[config.mk]
export PLATFORM = ihp-sg13g2
export DESIGN_NAME = fir_frame_driver
export DESIGN_NICKNAME = d
export VERILOG_FILES = /design/src/rtl/fir_drv_pkg.sv /design/src/rtl/drv_tx_serializer.sv /design/src/rtl/fir_frame_driver.sv
export SDC_FILE = /design/constraint.sdc
export NUM_CORES = 1
export LEC_CHECK = 0
export BUFFER_PORTS_ARGS = -buffer_cell sg13g2_buf_4
export CAP_MARGIN = 15
export CORE_ASPECT_RATIO = 1.75
export CORE_MARGIN = 35
export CORE_UTILIZATION = 54
export CTS_BUF_LIST = sg13g2_buf_8
export DETAILED_ROUTE_END_ITERATION = 12
export PLACE_DENSITY = 0.82
export SETUP_SLACK_MARGIN = 0.5
export SYNTH_ARGS = -nofsm -noshare
export SYNTH_HDL_FRONTEND = slang
export SYNTH_HIERARCHICAL = 1
export SYNTH_SLANG_ARGS = --single-unit
[constraint.sdc]
create_clock -name clk -period 1.7 [get_ports clk]
set_input_delay 0.51 -clock clk [delete_from_list [all_inputs] [get_ports clk]]
set_output_delay 0.51 -clock clk [all_outputs]
set_load 0.01 [all_outputs]
[src/rtl/fir_drv_pkg.sv]
// Shared defaults, state encoding and sizing helpers for the FIR frame driver.
package fir_drv_pkg;
    localparam int DEF_DATA_W   = 8;
    localparam int DEF_NUM_SAMP = 8;
    localparam int DEF_NUM_TAPS = 8;
    localparam int DEF_TIMEOUT  = 256;

    typedef enum logic [1:0] {IDLE, RUN, DONE} drv_state_t;

    // Width able to hold every value 0..n inclusive, so terminal counts fit.
    function automatic int cnt_width(input int n);
        return (n < 1) ? 1 : $clog2(n + 1);
    endfunction

    localparam int DEF_CNT_W = cnt_width(DEF_NUM_SAMP);
endpackage

[src/rtl/drv_tx_serializer.sv]
// Holds the captured frame and streams it sample by sample into the filter's din_rsc port.
module drv_tx_serializer
    import fir_drv_pkg::*;
#(
    parameter int DATA_W   = DEF_DATA_W,
    parameter int NUM_SAMP = DEF_NUM_SAMP
) (
    input  logic                       clk,
    input  logic                       rst,
    input  logic                       load,
    input  logic                       run,
    input  logic [NUM_SAMP*DATA_W-1:0] frame_in,
    input  logic                       din_rsc_rdy,
    output logic [DATA_W-1:0]          din_rsc_dat,
    output logic                       din_rsc_vld,
    output logic                       tx_fire,
    output logic                       tx_done
);
    localparam int CNT_W = cnt_width(NUM_SAMP);

    logic [NUM_SAMP*DATA_W-1:0] frame_q;
    logic [CNT_W-1:0]           tx_cnt_q;

    // The frame shifts down one sample per transfer, so the current sample is always the low slot.
    always_ff @(posedge clk or negedge rst) begin
        if (!rst) begin
            frame_q  <= '0;
            tx_cnt_q <= '0;
        end else if (load) begin
            frame_q  <= frame_in;
            tx_cnt_q <= '0;
        end else if (tx_fire) begin
            frame_q  <= frame_q >> DATA_W;
            tx_cnt_q <= tx_cnt_q + CNT_W'(1);
        end
    end

    assign tx_done     = (tx_cnt_q == CNT_W'(NUM_SAMP));
    assign din_rsc_vld = run && !tx_done;
    assign din_rsc_dat = din_rsc_vld ? frame_q[DATA_W-1:0] : '0;
    assign tx_fire     = din_rsc_vld && din_rsc_rdy;
endmodule

[src/rtl/fir_frame_driver.sv]
// Frame-level driver for the streaming FIR: captures a frame, feeds the filter and collects its results.
module fir_frame_driver
    import fir_drv_pkg::*;
#(
    parameter int DATA_W   = DEF_DATA_W,
    parameter int NUM_SAMP = DEF_NUM_SAMP,
    parameter int NUM_TAPS = DEF_NUM_TAPS,
    parameter int TIMEOUT  = DEF_TIMEOUT
) (
    input  logic                       clk,
    input  logic                       rst,
    input  logic                       start,
    input  logic [NUM_SAMP*DATA_W-1:0] frame_in,
    input  logic [NUM_TAPS*DATA_W-1:0] coeff_in,
    output logic                       busy,
    output logic                       done,
    output logic                       err,
    output logic [NUM_SAMP*DATA_W-1:0] frame_out,
    output logic [NUM_TAPS*DATA_W-1:0] coeffs,
    output logic [DATA_W-1:0]          din_rsc_dat,
    output logic                       din_rsc_vld,
    input  logic                       din_rsc_rdy,
    input  logic [DATA_W-1:0]          dout_rsc_dat,
    input  logic                       dout_rsc_vld,
    output logic                       dout_rsc_rdy
);
    localparam int CNT_W = cnt_width(NUM_SAMP);
    localparam int WD_W  = cnt_width(TIMEOUT);

    drv_state_t                 state_q, state_d;
    logic [CNT_W-1:0]           rx_cnt_q;
    logic [WD_W-1:0]            wdog_q;
    logic                       err_q;
    logic [NUM_TAPS*DATA_W-1:0] coeffs_q;
    logic [NUM_SAMP*DATA_W-1:0] frame_out_q;

    logic accept, run, rx_fire, rx_last, tx_fire, tx_done, idle_cyc, timeout;
    logic unused_tx_done;

    assign accept   = (state_q == IDLE) && start;
    assign run      = (state_q == RUN);
    assign dout_rsc_rdy = run && (rx_cnt_q < CNT_W'(NUM_SAMP));
    assign rx_fire  = dout_rsc_vld && dout_rsc_rdy;
    assign rx_last  = rx_fire && (rx_cnt_q == CNT_W'(NUM_SAMP - 1));
    assign idle_cyc = run && !tx_fire && !rx_fire;
    assign timeout  = idle_cyc && (wdog_q == WD_W'(TIMEOUT - 1));
    assign unused_tx_done = tx_done;

    drv_tx_serializer #(
        .DATA_W   (DATA_W),
        .NUM_SAMP (NUM_SAMP)
    ) u_tx (
        .clk         (clk),
        .rst         (rst),
        .load        (accept),
        .run         (run),
        .frame_in    (frame_in),
        .din_rsc_rdy (din_rsc_rdy),
        .din_rsc_dat (din_rsc_dat),
        .din_rsc_vld (din_rsc_vld),
        .tx_fire     (tx_fire),
        .tx_done     (tx_done)
    );

    always_ff @(posedge clk or negedge rst) begin
        if (!rst) state_q <= IDLE;
        else      state_q <= state_d;
    end

    always_comb begin
        state_d = state_q;
        case (state_q)
            IDLE:    if (start) state_d = RUN;
            RUN: begin
                if (rx_last)      state_d = DONE;
                else if (timeout) state_d = IDLE;
            end
            DONE:    state_d = IDLE;
            default: state_d = IDLE;
        endcase
    end

    // Results land in the slot named by rx_cnt; the watchdog only advances on RUN cycles with no traffic.
    always_ff @(posedge clk or negedge rst) begin
        if (!rst) begin
            rx_cnt_q    <= '0;
            wdog_q      <= '0;
            err_q       <= 1'b0;
            coeffs_q    <= '0;
            frame_out_q <= '0;
        end else if (accept) begin
            rx_cnt_q    <= '0;
            wdog_q      <= '0;
            err_q       <= 1'b0;
            coeffs_q    <= coeff_in;
            frame_out_q <= '0;
        end else begin
            for (int k = 0; k < NUM_SAMP; k++) begin
                if (rx_fire && rx_cnt_q == CNT_W'(k))
                    frame_out_q[k*DATA_W +: DATA_W] <= dout_rsc_dat;
            end
            if (rx_fire) rx_cnt_q <= rx_cnt_q + CNT_W'(1);
            wdog_q <= idle_cyc ? wdog_q + WD_W'(1) : '0;
            if (timeout) err_q <= 1'b1;
        end
    end

    assign busy      = (state_q != IDLE);
    assign done      = (state_q == DONE);
    assign err       = err_q;
    assign coeffs    = coeffs_q;
    assign frame_out = frame_out_q;
endmodule

### Word-level counts from Yosys, hierarchy flattened

Index checks and enable logic that the tools add are counted.

* bits of input ports: 141
* register bits after elaboration: 212
* word-level logic and storage cells: 90
* output and inout bits: 141

* equal/unequal tests: 13
* add/sub/neg operators: 3
* magnitude comparators: 1
* mux-type cells: 24
* reduce and logical (&&, ||, !) cells: 34

Operators with widths (number)
* $mux W64: 3
* $mux W8: 9
* $reduce_bool A2 Y1: 12
* $mux W9: 2
* $eq A4 B3 Y1 const B: 4
* $logic_and A1 B1 Y1: 16
* $mux W4: 4
* $add A9 B1 Y9 const B: 1
* $eq A9 B8 Y1 const B: 1
* $add A4 B1 Y4 const B: 2
* $eq A4 B2 Y1 const B: 2
* $mux W2: 3
* $eq A4 B1 Y1 const B: 1
* $eq A4 B4 Y1 const B: 1
* $logic_not A4 Y1: 1
* $lt A4 B4 Y1 const B: 1
* $pmux W2 S2: 1
* $logic_not A1 Y1: 3
* $ne A3 B1 Y1 const B: 1
* $eq A2 B1 Y1 const B: 1
* $eq A2 B2 Y1 const B: 1
* $logic_not A2 Y1: 1
* $mux W1: 2
* $ne A2 B2 Y1 const B: 1
* $reduce_and A2 Y1: 1

### Logic depth before layout (Yosys ltp)

* depth in word-level cells: 11
* gate-level depth with buffers: 10
* mapped depth without buffers: 7

### Hierarchy

Netlist, hierarchy kept.

By module, submodules not included
* fir_frame_driver: area an instance 10554.4 um^2, times used 1, cells each 465
* drv_tx_serializer: area an instance 6074.3 um^2, times used 1, cells each 370

### Worst setup path before layout

OpenSTA, ideal clock, no wires.

* path type: input to register
* start point: input start
* end point: register u_tx.frame_q[26]
* cell stages on the path: 9
* data arrival time: 1443 ps
* setup time: 127 ps
* slack: 130 ps
* path through: nand2_1 > buf_2 > inv_1 > buf_1 > buf_2 > buf_1 > buf_1 > a21oi_1 > a22oi_1

* word-level cells in the longest chain between the ends: 2
* elaborated cells between the ends (all ways): 3
* classes of those cells: 1 x mux; 2 x reduce/logical

RTL lines
* start, declared: RTL line fir_frame_driver.sv:12 `input logic start,`
* $logic_and A1 B1 Y1 *: RTL line fir_frame_driver.sv:40 `assign accept = (state_q == IDLE) && start;`
* via accept: RTL line fir_frame_driver.sv:37 `logic accept, run, rx_fire, rx_last, tx_fire, tx_done, idle_cyc, timeout;`
* $mux W64 or $reduce_bool A2 Y1 (tied branches)
* end signal, assigned: RTL line drv_tx_serializer.sv:30 `frame_q <= frame_in;`
* end signal, assigned: RTL line drv_tx_serializer.sv:33 `frame_q <= frame_q >> DATA_W;`
* end, declared: RTL line drv_tx_serializer.sv:21 `logic [NUM_SAMP*DATA_W-1:0] frame_q;`

The timed path passes the listed nets; every way through them passes the cells marked *.
A chain may end at the register's enable or synchronous reset.

### Worst setup path after layout

* start point: register state_q[1]
* end point: output din_rsc_dat[5]

* word-level cells in the longest chain between the ends: 3

RTL lines
* start, declared: RTL line fir_frame_driver.sv:30 `drv_state_t state_q, state_d;`
* start signal, assigned: RTL line fir_frame_driver.sv:67 `else state_q <= state_d;`
* $eq A2 B1 Y1: RTL line fir_frame_driver.sv:41 `assign run = (state_q == RUN);`
* via run: RTL line fir_frame_driver.sv:37
* $logic_and A1 B1 Y1: RTL line drv_tx_serializer.sv:39 `assign din_rsc_vld = run && !tx_done;`
* $mux W8: RTL line drv_tx_serializer.sv:40 `assign din_rsc_dat = din_rsc_vld ? frame_q[DATA_W-1:0] : '0;`
* end, declared: RTL line fir_frame_driver.sv:20 `output logic [DATA_W-1:0] din_rsc_dat,`

The timed path passes the listed nets, and every way through them passes these cells.

==> flow_metrics.tcl <==
set metrics [dict create \
    min_period_ns 1.56 \
    vias 8208 \
    multi_input_area_mm2 0.00551 \
    antenna_found_initial 0 \
    syn_to_final_growth_pct 50.6 \
    cts_sinks 212 \
    nets 1435 \
    p_leak_nw 620 \
    yosysSeqAreaShare_pct 62.5 \
    drv_fanout 0 \
    cp-startpoint "state_q[1]" \
    cp_max_fo 8 \
    drt-initial-drc-count 613 \
    post-route-drc-count 0 \
    worst_setup_path_start_kind "flop" \
    synthTopCellsByArea "dfrbpq_1, mux2_1, a21oi_1" \
    die_h_um 302 \
    cp_num_buf_inv 3 \
    maxCapViolCount 0 \
    avgSynthCellArea_um2 19.9 \
    synth_area_mm2 0.0166 \
    pwr-share-seq_pct 50.4 \
    ys_types 31 \
    synth_ff_type "dfrbpq_1" \
    antenna_left 0 \
    rr_startpoint "state_q[1]" \
    slew_headroom_pct 88.9 \
    fin_skew_ns 0.00837 \
    cts_root_buf "buf_8" \
    p_total_w 0.0215 \
    grt_pass1_wl_mm 61.3 \
    clk_path_buf_depth 3 \
    ys_warn_count 4 \
    dr.pass1.iters 5 \
    swShare_pct 25.3 \
    clk_pin_slew_ns 0.03 \
    crit_chain "nand2b_2, inv_4, nor2b_2, buf_8, and2_2, buf_8" \
    synth_top_area_cell "dfrbpq_1" \
    grt_util_metal4_pct 0.223 \
    ios 282 \
    p_comb_share_pct 37.3 \
    rows 60 \
    cp_slowest_stage_delay_ns 0.18 \
    yosysTopAreaCellShare_pct 62.5 \
    max_freq_mhz 643 \
    slew_violations 0 \
    critPathMostFrequentCell "buf_8" \
    cp_data_required_time_ns 1.19 \
    gp_congestion 0.582 \
    p_per_area_mw_per_mm2 858 \
    whs_ns 0.298 \
    wl_per_cell_um 38.5 \
    grt_pass1_vias 7569 \
    place_area_mm2 0.0212 \
    core_area_mm2 0.0300 \
    hold_viol 0 \
    setup_viol 0 \
    setup-tns-final_ns 0 \
    clk_latency_ns 0.26 \
    cts_buffers 32 \
    ys_seq_elements 212 \
    hold_class "flop to flop" \
    start_util_pct 55.4 \
    taps 0 \
    p_int_w 0.0160 \
    port_buffers 281 \
    cp-end-kind "output port" \
    tightest_slew_ns 0.279 \
    cpLargestDelayFamily "simple AND/OR/NAND/NOR gates" \
    rsz0062_at_grt "true" \
    grt_use_metal3_pct 13.0 \
    wl_mm 49.8 \
    fin_util_pct 83.3 \
    syn_inst 835 \
    switching_power_w 0.00544 \
    design.die.area_mm2 0.0612 \
    globalRoute.busiestLayer "Metal2" \
    dp_hpwl_mm 35.8 \
    grt_start_max_net_pins 9 \
    fin_crit_sh_pct 91.5 \
    overflow 0 \
    die_w_um 203 \
    clockPowerShare_pct 12.3 \
    regArea_mm2 0.0104 \
    hold_buffers 0 \
    grt_use_total_pct 9.01 \
    avgViaCountPerCell 6.34 \
    synth_nets 976 \
    finalInstanceArea_mm2 0.0250 \
    htree_levels 2 \
    gr-usage-metal2_pct 24.1 \
    drive_gt1_share_pct 40.3 \
    num_antenna_cells 0 \
    critPathArrivalTime_ns 1.05 \
    peakVddDrop_uv 21600 \
    fillers 920 \
    tritoncts "done" \
    status "finished, final reports clean" \
    hp-start "frame_out[34]" \
    crit_type "flop to output port" \
    slowest_stage "dfrbpq_1" \
]
==> routing by layer <==
layer	up-vias	wire length, µm
Metal1	3941	-
Metal2	3962	27800
Metal3	305	19600
Metal4	0	2320
Metal5	-	0
==> repair_timing <==
action | CTS | global route
pin swaps | 2 | 59
endpoints found under the hold margin | 0 | 0
endpoints found under the setup margin | 115 | 210
resized for setup | 39 | 280
setup buffers | 14 | 51
==> sequential cells by signal (all words and copies together) (netlist names) <==
| signal | count |
|---|---|
| coeffs | 64 |
| wdog_q | 9 |
| state_q | 2 |
| frame_out | 64 |
| u_tx/tx_cnt_q | 4 |
| u_tx/frame_q | 64 |
| rx_cnt_q | 4 |
| err | 1 |
==> path summary, 6_finish.rpt <==
| path | to | slack [ns] | depth (start not counted) |
|---|---|---|---|
| max | din_rsc_dat[5] | 0.14 | 6 |
| max reg2reg | frame_out[5] | 0.20 | 15 |
| min in group asynchronous | coeffs[29] | 0.59 | 2 |
| max in group asynchronous | coeffs[51] | 0.64 | 4 |
| min reg2reg | frame_out[34] | 0.30 | 2 |
| min | frame_out[34] | 0.30 | 2 |
==> cells by family after synthesis <==
| family | Yosys count | synth area share [%] |
|---|---|---|
| AO/OA/AOI/OAI | 190 | 11.0 |
| buffers and inverters | 123 | 6.13 |
| XOR/XNOR | 14 | 1.22 |
| multiplexers | 64 | 6.98 |
| flip-flops | 212 | 62.5 |
| AND/OR/NAND/NOR | 232 | 12.2 |
==> layout make-up <==
cell class / instances / area share [%]
Sequential cell: 212 / 41.5
Clock inverter: 1 / 0.0435
Timing Repair Buffer: 484 / 31.9
Inverter: 64 / 1.48
Clock buffer: 33 / 3.11
Multi-Input combinational cell: 500 / 22.0
==> through the flow <==
step	worst slack (ns)	instances
final	0.145	1294
after global routing	0.0782	1294
after CTS	0.134	1243
after detailed placement	0.168	1195
after global placement	0.213	1195
after floorplan	0.327	835
==> power by group through the flow <==
stage	Combinational (W)	Clock, W	Sequential (W)
after floorplan	0.00278	0	0.0108
after global placement	0.00573	0	0.0107
after detailed placement	0.00589	0	0.0108
after CTS	0.00620	0.00263	0.0107
after global routing	0.00854	0.00280	0.0110
final	0.00802	0.00265	0.0108
==> tightest hold or removal path, delay by kind of cell, from the launching register on <==
kind,cells,cell delay [ns]
compound gates,1,0.04
flops,1,0.18
simple gates,1,0.04
==> cells in the mapped netlist (10+ instances only) <==
cell type and n:
a21oi_1 67, a22oi_1 56, and2_1 10, buf_1 26, buf_2 19, buf_8 11, dfrbpq_1 212, inv_1 62
mux2_1 64, nand2_1 65, nand2b_1 67, nand3_1 44, nor2_1 22, o21ai_1 64
==> placed cells by master, fill, tap and decap left out, drive strengths merged, types with 23 or more instances in the layout <==
cell type / netlist / layout
nand2b: 68 / 68
nand3: 44 / 44
nor2: 23 / 23
dfrbpq: 212 / 212
buf: 59 / 517
nand2: 67 / 67
a22oi: 56 / 56
inv: 64 / 65
a21oi: 68 / 68
mux2: 64 / 64
o21ai: 64 / 64
(Power assumes the default switching activity.)
